==> src/rtl/tjmono_arb_pkg.sv <==
// Shared types and constants for the tjmono stream arbiters.
// Holds the FSM state encoding, datapath widths and a saturating counter helper.
package tjmono_arb_pkg;

  localparam int WORD_W  = 32;
  localparam int ABORT_W = 8;

  typedef enum logic [0:0] {
    ST_IDLE   = 1'b0,
    ST_LOCKED = 1'b1
  } arb_state_e;

  // Increment that sticks at all-ones instead of wrapping.
  function automatic logic [ABORT_W-1:0] sat_inc(input logic [ABORT_W-1:0] v);
    return (v == {ABORT_W{1'b1}}) ? v : v + {{(ABORT_W-1){1'b0}}, 1'b1};
  endfunction

endpackage

==> src/rtl/tjmono_rr_pick.sv <==
// Combinational round-robin picker.
// Returns the first requesting index after 'last', wrapping modulo N.
module tjmono_rr_pick #(
  parameter int N     = 4,
  parameter int IDX_W = (N > 1) ? $clog2(N) : 1
) (
  input  logic [N-1:0]     req,
  input  logic [IDX_W-1:0] last,
  output logic             found,
  output logic [IDX_W-1:0] idx
);

  int               cand;
  logic [IDX_W-1:0] cand_idx;

  // Scan from farthest to nearest so the nearest requester after 'last' wins.
  always_comb begin
    found    = 1'b0;
    idx      = '0;
    cand     = 0;
    cand_idx = '0;
    for (int k = N; k >= 1; k--) begin
      cand     = (int'(last) + k) % N;
      cand_idx = cand[IDX_W-1:0];
      found    = req[cand_idx] ? 1'b1 : found;
      idx      = req[cand_idx] ? cand_idx : idx;
    end
  end

endmodule

==> src/rtl/tjmono_rx_arbiter.sv <==
// Packet-atomic round-robin merge of N_IN FWFT source FIFOs into one FWFT stream.
// A granted source keeps the grant for a full packet unless it stalls for TIMEOUT cycles.
module tjmono_rx_arbiter
  import tjmono_arb_pkg::*;
#(
  parameter int N_IN         = 4,
  parameter int PACKET_WORDS = 4,
  parameter int TIMEOUT      = 255
) (
  input  logic                     BUS_CLK,
  input  logic                     BUS_RST_N,
  input  logic [N_IN-1:0]          ENABLE,
  input  logic [N_IN-1:0]          IN_FIFO_EMPTY,
  input  logic [WORD_W*N_IN-1:0]   IN_FIFO_DATA,
  output logic [N_IN-1:0]          IN_FIFO_READ,
  input  logic                     FIFO_READ,
  output logic                     FIFO_EMPTY,
  output logic [WORD_W-1:0]        FIFO_DATA,
  output logic                     BUSY,
  output logic [ABORT_W-1:0]       ABORT_CNT
);

  localparam int IDX_W   = $clog2(N_IN);
  localparam int WCNT_W  = (PACKET_WORDS > 1) ? $clog2(PACKET_WORDS) : 1;
  localparam int STALL_W = 8;

  localparam logic [IDX_W-1:0]   LAST_GRANT_RST = IDX_W'(N_IN - 1);
  localparam logic [WCNT_W-1:0]  LAST_WORD      = WCNT_W'(PACKET_WORDS - 1);
  localparam logic [WCNT_W-1:0]  WCNT_ONE       = {{(WCNT_W-1){1'b0}}, 1'b1};
  localparam logic [STALL_W-1:0] STALL_LAST     = STALL_W'(TIMEOUT - 1);

  arb_state_e          state_q, state_d;
  logic [IDX_W-1:0]    grant_q, grant_d;
  logic [IDX_W-1:0]    last_grant_q, last_grant_d;
  logic [WCNT_W-1:0]   word_cnt_q, word_cnt_d;
  logic [STALL_W-1:0]  stall_cnt_q, stall_cnt_d;
  logic [ABORT_W-1:0]  abort_cnt_q, abort_cnt_d;
  logic                out_empty_q, out_empty_d;
  logic [WORD_W-1:0]   out_data_q, out_data_d;

  logic [N_IN-1:0]     req_s;
  logic                pick_found_s;
  logic [IDX_W-1:0]    pick_idx_s;
  logic                src_empty_s;
  logic [WORD_W-1:0]   src_word_s;
  logic                slot_free_s;
  logic                pop_s;

  assign req_s = ENABLE & ~IN_FIFO_EMPTY;

  tjmono_rr_pick #(
    .N     (N_IN),
    .IDX_W (IDX_W)
  ) u_pick (
    .req   (req_s),
    .last  (last_grant_q),
    .found (pick_found_s),
    .idx   (pick_idx_s)
  );

  // Granted source view and the pop decision.
  always_comb begin
    src_empty_s = IN_FIFO_EMPTY[grant_q];
    src_word_s  = '0;
    for (int i = 0; i < N_IN; i++) begin
      src_word_s = (grant_q == IDX_W'(i)) ? IN_FIFO_DATA[i*WORD_W +: WORD_W] : src_word_s;
    end
    slot_free_s  = out_empty_q | FIFO_READ;
    pop_s        = (state_q == ST_LOCKED) & ~src_empty_s & slot_free_s;
    IN_FIFO_READ = '0;
    if (pop_s) begin
      IN_FIFO_READ[grant_q] = 1'b1;
    end else begin
      IN_FIFO_READ = '0;
    end
  end

  // Grant FSM, packet word counter and stall watchdog.
  always_comb begin
    state_d      = state_q;
    grant_d      = grant_q;
    last_grant_d = last_grant_q;
    word_cnt_d   = word_cnt_q;
    stall_cnt_d  = stall_cnt_q;
    abort_cnt_d  = abort_cnt_q;
    case (state_q)
      ST_IDLE: begin
        if (pick_found_s) begin
          state_d     = ST_LOCKED;
          grant_d     = pick_idx_s;
          word_cnt_d  = '0;
          stall_cnt_d = '0;
        end else begin
          state_d = ST_IDLE;
        end
      end
      ST_LOCKED: begin
        if (pop_s) begin
          stall_cnt_d = '0;
          if (word_cnt_q == LAST_WORD) begin
            state_d      = ST_IDLE;
            last_grant_d = grant_q;
            word_cnt_d   = '0;
          end else begin
            word_cnt_d = word_cnt_q + WCNT_ONE;
          end
        end else if (src_empty_s) begin
          if (stall_cnt_q == STALL_LAST) begin
            state_d      = ST_IDLE;
            last_grant_d = grant_q;
            word_cnt_d   = '0;
            stall_cnt_d  = '0;
            abort_cnt_d  = sat_inc(abort_cnt_q);
          end else begin
            stall_cnt_d = stall_cnt_q + 8'd1;
          end
        end else begin
          stall_cnt_d = stall_cnt_q;
        end
      end
      default: begin
        state_d     = ST_IDLE;
        word_cnt_d  = '0;
        stall_cnt_d = '0;
      end
    endcase
  end

  // Output holding register: a load wins over a pop, a bare pop empties it.
  always_comb begin
    out_empty_d = out_empty_q;
    out_data_d  = out_data_q;
    if (pop_s) begin
      out_empty_d = 1'b0;
      out_data_d  = src_word_s;
    end else if (FIFO_READ && !out_empty_q) begin
      out_empty_d = 1'b1;
    end else begin
      out_empty_d = out_empty_q;
    end
  end

  // State registers.
  always_ff @(posedge BUS_CLK or negedge BUS_RST_N) begin
    if (!BUS_RST_N) begin
      state_q      <= ST_IDLE;
      grant_q      <= '0;
      last_grant_q <= LAST_GRANT_RST;
      word_cnt_q   <= '0;
      stall_cnt_q  <= '0;
      abort_cnt_q  <= '0;
      out_empty_q  <= 1'b1;
      out_data_q   <= '0;
    end else begin
      state_q      <= state_d;
      grant_q      <= grant_d;
      last_grant_q <= last_grant_d;
      word_cnt_q   <= word_cnt_d;
      stall_cnt_q  <= stall_cnt_d;
      abort_cnt_q  <= abort_cnt_d;
      out_empty_q  <= out_empty_d;
      out_data_q   <= out_data_d;
    end
  end

  assign FIFO_EMPTY = out_empty_q;
  assign FIFO_DATA  = out_data_q;
  assign BUSY       = (state_q == ST_LOCKED);
  assign ABORT_CNT  = abort_cnt_q;

endmodule

==> config.mk <==
export PLATFORM = ihp-sg13g2
export DESIGN_NAME = tjmono_rx_arbiter
export DESIGN_NICKNAME = d
export VERILOG_FILES = /design/src/rtl/tjmono_arb_pkg.sv /design/src/rtl/tjmono_rr_pick.sv /design/src/rtl/tjmono_rx_arbiter.sv
export SDC_FILE = /design/constraint.sdc
export NUM_CORES = 1
export LEC_CHECK = 0
export ABC_AREA = 0
export BUFFER_PORTS_ARGS = -buffer_cell sg13g2_buf_2
export CELL_PAD_IN_SITES_DETAIL_PLACEMENT = 1
export CELL_PAD_IN_SITES_GLOBAL_PLACEMENT = 2
export CORE_ASPECT_RATIO = 0.7
export CORE_MARGIN = 20
export CORE_UTILIZATION = 34
export DETAILED_ROUTE_END_ITERATION = 16
export PLACE_DENSITY = 0.95
export SYNTH_ARGS = -nofsm -noshare
export SYNTH_HDL_FRONTEND = slang
export SYNTH_SLANG_ARGS = --single-unit
export TNS_END_PERCENT = 20
==> constraint.sdc <==
create_clock -name BUS_CLK -period 4.1 [get_ports BUS_CLK]
set_clock_uncertainty 0.15 [all_clocks]
set_input_delay 0.205 -clock BUS_CLK [delete_from_list [all_inputs] [get_ports BUS_CLK]]
set_output_delay 0.205 -clock BUS_CLK [all_outputs]
set_load 0.05 [all_outputs]
==> flow_metrics.tcl, run 1 <==
set metrics [dict create \
    num_rows 28 \
    cts_num_sinks 56 \
    core_sq_mm 0.01666 \
    wirelength_mm 16.46 \
    clk_latency_ns 0.17 \
    antenna_left 0 \
    yosys_warnings 1 \
    crit_fanout 8 \
    top_layer "Metal4" \
    synth_top_area_share_pct 46.35 \
    die_y_um 150.4 \
    fill_cells 1124 \
    drt-metal2-wl_mm 8.953 \
    seq_area_sq_mm 0.002743 \
    yosysSeqAreaShare_pct 46.35 \
    postCtsHoldBufs 0 \
    finalCriticalPeriod_ns 1.961 \
    die_x_um 197.7 \
    synth_cell_types 30 \
    clockBufferDepth 2 \
    reg2reg_depth 5 \
    drc 0 \
    drtPass1Iterations 4 \
    grt_pass1_vias 3129 \
    hold_viol_final 0 \
    diodes 0 \
    cts_buffers 9 \
    p_leak_uw 0.5632 \
    worst_setup_path_start_kind "flip-flop" \
    hpwl_mm 14.31 \
    cts_setup_buffers 0 \
    synthToLayoutAreaGrowth_pct 32.13 \
    status "complete, no violations" \
    pin_count 185 \
    avgSynthCellArea_sq_um 23.67 \
    setup_viol 0 \
    syn_area_sq_mm 0.005919 \
    root_buffer "buf_8" \
    r2r_start "grant_q[0]$_DFFE_PN0P_" \
    crit_arrival_ns 1.87 \
    grt_start_max_net_pins 9 \
    slew_viol_final 0 \
    path_clk_slew_ns 0.03 \
    slew_headroom_pct 82.27 \
    die_area_sq_mm 0.02973 \
    grt_util_all_layers_pct 7.371 \
    n_tap_cell 0 \
    wl_metal4_um 157 \
    yosys.area.top_type "dfrbpq_1" \
    synthTopCellsByCount "dfrbpq_1, mux2_1, mux4_1" \
    vias 2777 \
    ys_seq_elements 56 \
    worst_pin_slew_ns 0.4447 \
    post_cts_resized 0 \
    fmax_ghz 0.5099 \
    wl_metal3_mm 7.344 \
    post_drt_wl_per_cell_um 36.32 \
    drv_fanout 0 \
    antenna_found_initial 0 \
    grt_overflow 0 \
    cap_violations 0 \
    finalCritPeriodShare_pct 47.83 \
    synth_most_common_cell "dfrbpq_1" \
    start_util_pct 35.52 \
    drt_iter0_drc 108 \
    nNetsFinal 594 \
    synth_top_flop_cell "dfrbpq_1" \
    synth_area_leaders "dfrbpq_1, mux4_1, mux2_1" \
    power_density_mw_per_mm2 349.9 \
    drive_gt1_share_pct 43.05 \
    synth_nets 389 \
    setup_tns_ns 0 \
    vdd_drop_max_v 0.002658 \
    r2r_setup_slack_ns 2.14 \
    path_class "reg2reg" \
    cts_max_level 3 \
    r2r-end "FIFO_DATA[31]$_DFFE_PN0P_" \
    vias_per_cell 6.130 \
    worstHoldPathType "in2async" \
    rsz0062_at_grt "false" \
    multi_input_comb_area_sq_mm 0.002945 \
    endpoint_kind "flip-flop" \
    tritoncts "done" \
    io_buffers 184 \
    fin_util_pct 46.93 \
    gp_congestion 0.6231 \
    synthCells 250 \
    required_ns 4.00 \
    grt_pass1_wl_mm 23.80 \
]
[registers in the layout, indices dropped and copies added (netlist names)]
| register | count |
|---|---|
| FIFO_DATA | 32 |
| ABORT_CNT | 8 |
| stall_cnt_q | 8 |
| grant_q | 2 |
| last_grant_q | 2 |
| word_cnt_q | 2 |
| BUSY | 1 |
| FIFO_EMPTY | 1 |
[worst max-delay path: stages (launching register included)]
cell      delay (ns)
dfrbpq_1        0.26
buf_1           0.25
buf_1           0.36
buf_1           0.38
mux4_1          0.32
mux2_1          0.12
[layout by cell type (no fill, tap or decap), drive strengths merged]
cell type | netlist | final
dfrbpq | 56 | 56
nand2b | 4 | 4
mux4 | 33 | 33
mux2 | 38 | 38
nor2b | 7 | 7
nor2 | 5 | 5
and2 | 2 | 2
buf | 17 | 220
nor4 | 3 | 3
a21oi | 5 | 5
nand3 | 9 | 9
and4 | 2 | 2
nand2 | 9 | 9
xnor2 | 6 | 6
inv | 10 | 10
a22oi | 2 | 2
and3 | 2 | 2
or3 | 1 | 1
nor3 | 9 | 9
nand4 | 5 | 5
nand3b | 3 | 3
or4 | 2 | 2
a221oi | 1 | 1
o21ai | 8 | 8
a21o | 11 | 11
[area by class of cell]
| class | count | area share [%] |
|---|---|---|
| inverter | 10 | 0.6961 |
| sequential | 56 | 35.08 |
| multi-input combinational | 167 | 37.66 |
| clock buffer | 9 | 2.715 |
| timing repair buffer | 211 | 23.85 |
[where the power goes]
part / total [uW] / internal [uW] / switching (uW)
Clock: 288 / 162 / 126
Combinational: 1320 / 649 / 674
Sequential: 1130 / 1040 / 86.9
[worst max path at each step]
| stage | startpoint | to | slack, ns | cells after the start |
|---|---|---|---|---|
| after global placement | grant_q[0]$_DFFE_PN0P_ | FIFO_DATA[1]$_DFFE_PN0P_ | 2.18 | 5 |
| after CTS | grant_q[0]$_DFFE_PN0P_ | FIFO_DATA[31]$_DFFE_PN0P_ | 2.11 | 5 |
| after global routing | grant_q[0]$_DFFE_PN0P_ | FIFO_DATA[31]$_DFFE_PN0P_ | 2.03 | 5 |
| final | grant_q[0]$_DFFE_PN0P_ | FIFO_DATA[31]$_DFFE_PN0P_ | 2.14 | 5 |
| after floorplan | BUSY$_DFF_PN0_ | IN_FIFO_READ[2] | 2.36 | 5 |
| after detailed placement | grant_q[0]$_DFFE_PN0P_ | FIFO_DATA[31]$_DFFE_PN0P_ | 2.13 | 5 |
[logic make-up after synthesis]
group / Yosys count / synth area share (%)
mux: 71 / 32.89
simple gates: 63 / 10.42
flops: 56 / 46.35
compound gates: 27 / 4.965
buf+inv: 27 / 3.893
xor+xnor: 6 / 1.472
[through the flow]
stage | total power, uW | cell area (sq um) | std cells | setup WS, ns | hold WS, ns
after detailed placement | 2468 | 7608 | 444 | 2.132 | 0.1374
after CTS | 2761 | 7820 | 453 | 2.113 | 0.05729
after global routing | 2858 | 7820 | 453 | 2.029 | 0.05843
final | 2736 | 7820 | 453 | 2.139 | 0.06986
after global placement | 2437 | 7608 | 444 | 2.182 | 0.1334
after floorplan | 2136 | 5919 | 250 | 2.357 | 0.1429
[per-layer routing]
| metal | GRT usage, % | vias to the layer above |
|---|---|---|
| Metal4 | 0 | 0 |
| Metal1 | - | 1443 |
| Metal2 | 18.60 | 1302 |
| Metal5 | 0 | - |
| Metal3 | 11.77 | 32 |
No activity file was read; power rests on OpenSTA's default activity.
==> inputs of run 2 (changes only) <==
- CORE_UTILIZATION: 34 -> 31
- PLACE_DENSITY: 0.95 -> 0.89
- clock period: 4.1 -> 1.92 ns (I/O delays scaled with it)
==> run 2 against run 1 <==
Total power grew 110%. Core utilization shrank 3.3 points. Critical path depth is the same. Sequential cell count is the same. Cell count grew 1.3%. Critical path type unchanged.
==> flow_metrics.tcl, run 2 (synthesized netlist as in run 1, its figures left out) <==
set metrics [dict create \
    clockBufferDepth 2 \
    largest_register_ffs 32 \
    r2r_setup_slack_ns 0.27 \
    drt_iter0_drc 107 \
    grt_overflow 0 \
    fill_cells 1213 \
    slowest_stage "buf_1" \
    grt_pass1_wl_mm 24.00 \
    postCtsHoldBufs 0 \
    finalCritPeriodShare_pct 85.80 \
    worst_setup_path_start_kind "flip-flop" \
    holdWs_ns 0.007742 \
    drc 0 \
    post_cts_resized 0 \
    pin_count 185 \
    wirelength_mm 16.71 \
    drtPass1Iterations 4 \
    drv_fanout 0 \
    nNetsFinal 600 \
    n_tap_cell 0 \
    gp_congestion 0.6234 \
    multi_input_comb_area_sq_mm 0.002945 \
    vdd_drop_max_v 0.005873 \
    antenna_found_initial 0 \
    fmax_ghz 0.6070 \
    grt_pass1_vias 3186 \
    cts_num_sinks 56 \
    status "complete, no violations" \
    seq_area_sq_mm 0.002743 \
    die_area_sq_mm 0.03192 \
    hold_viol_final 0 \
    synthToLayoutAreaGrowth_pct 33.08 \
    p_leak_uw 0.6490 \
    finalCriticalPeriod_ns 1.647 \
    crit_fanout 8 \
    crit_path_cell_trace "buf_1, buf_1, buf_1, mux4_1, mux2_1" \
    crit_path_frequent_cell "buf_1" \
    vias_per_cell 6.000 \
    endpoint_kind "flip-flop" \
    setup_tns_ns 0 \
    core_sq_mm 0.01805 \
    io_buffers 184 \
    required_ns 1.83 \
    worst_pin_slew_ns 0.3720 \
    final_common_cell "buf_2" \
    cts_setup_buffers 0 \
    slew_viol_final 0 \
    layout_common_cells "buf_2, dfrbpq_1, mux2_1" \
    root_buffer "buf_8" \
    crit_arrival_ns 1.56 \
    grt_util_all_layers_pct 6.854 \
    die_x_um 205.2 \
    dpl_worst_slack_ns 0.2730 \
    crit_path_max_incr_delay_ns 0.28 \
    vias 2754 \
    cap_violations 0 \
    num_rows 29 \
    post_drt_wl_per_cell_um 36.39 \
    clk_latency_ns 0.18 \
    antenna_left 0 \
    tritoncts "done" \
    diodes 0 \
    grt_start_max_net_pins 9 \
    start_util_pct 32.79 \
    layout_setup_ws_ns 0.2726 \
    setup_viol 0 \
    slew_headroom_pct 85.17 \
    path_class "reg2reg" \
    path_clk_slew_ns 0.03 \
    cts_buffers 9 \
    cts_max_level 3 \
    die_y_um 155.6 \
    power_density_mw_per_mm2 746.2 \
    hpwl_mm 14.56 \
    drive_gt1_share_pct 42.92 \
    worstHoldPathType "in2reg" \
    rsz0062_at_grt "false" \
]
## run 2: changes by cell type in the layout (fill, tap and decap cells not counted)
cell / before / now
buf_1: 27 / 30
buf_2: 184 / 186
dlygate4sd3_1: 0 / 1
## run 2: path summary, 6_finish.rpt
kind | startpoint | to | cells past startpoint
max in group asynchronous | BUS_RST_N | FIFO_DATA[22]$_DFFE_PN0P_ | 4
min in group asynchronous | BUS_RST_N | FIFO_DATA[14]$_DFFE_PN0P_ | 2
setup / recovery | grant_q[1]$_DFFE_PN0P_ | FIFO_DATA[7]$_DFFE_PN0P_ | 5
hold reg to reg | ABORT_CNT[1]$_DFFE_PN0P_ | ABORT_CNT[1]$_DFFE_PN0P_ | 1
hold / removal | FIFO_READ | FIFO_EMPTY$_DFFE_PN1P_ | 3
setup reg to reg | grant_q[1]$_DFFE_PN0P_ | FIFO_DATA[7]$_DFFE_PN0P_ | 5
## run 2: per-layer routing
| layer | part of all wire (%) | up-vias | track usage, % | routed length, um |
|---|---|---|---|---|
| Metal4 | 1.0 | 0 | 0 | 171 |
| Metal3 | 47 | 18 | 11.51 | 7839 |
| Metal1 | - | 1458 | - | - |
| Metal5 | 0 | - | 0 | 0 |
| Metal2 | 52 | 1278 | 16.48 | 8694 |
## run 2: critical path, delay by kind of cell (launching register included)
family                 cells  cell delay [ns]
multiplexers               2             0.39
flip-flops                 1             0.23
buffers and inverters      3             0.76
## run 2: through the flow
step / std cells / power (uW) / util (%) / instance area (sq um)
after floorplan: 250 / 4562 / - / 5919
after global placement: 449 / 5259 / 42.37 / 7648
after detailed placement: 449 / 5315 / 42.37 / 7648
after CTS: 458 / 5944 / 43.55 / 7860
after global routing: 459 / 6151 / 43.64 / 7876
final: 459 / 5877 / 43.64 / 7876
## run 2: final cells by class
class,count,area share [%]
Inverter,10,0.6911
Timing Repair Buffer,217,24.40
Clock buffer,9,2.695
Sequential cell,56,34.83
Multi-Input combinational cell,167,37.39
## run 2: where the power goes
group,switching (uW),internal [uW],total [uW]
sequential,167,2220,2380
clock,268,345,614
combinational,1470,1400,2880
total,1910,3970,5880
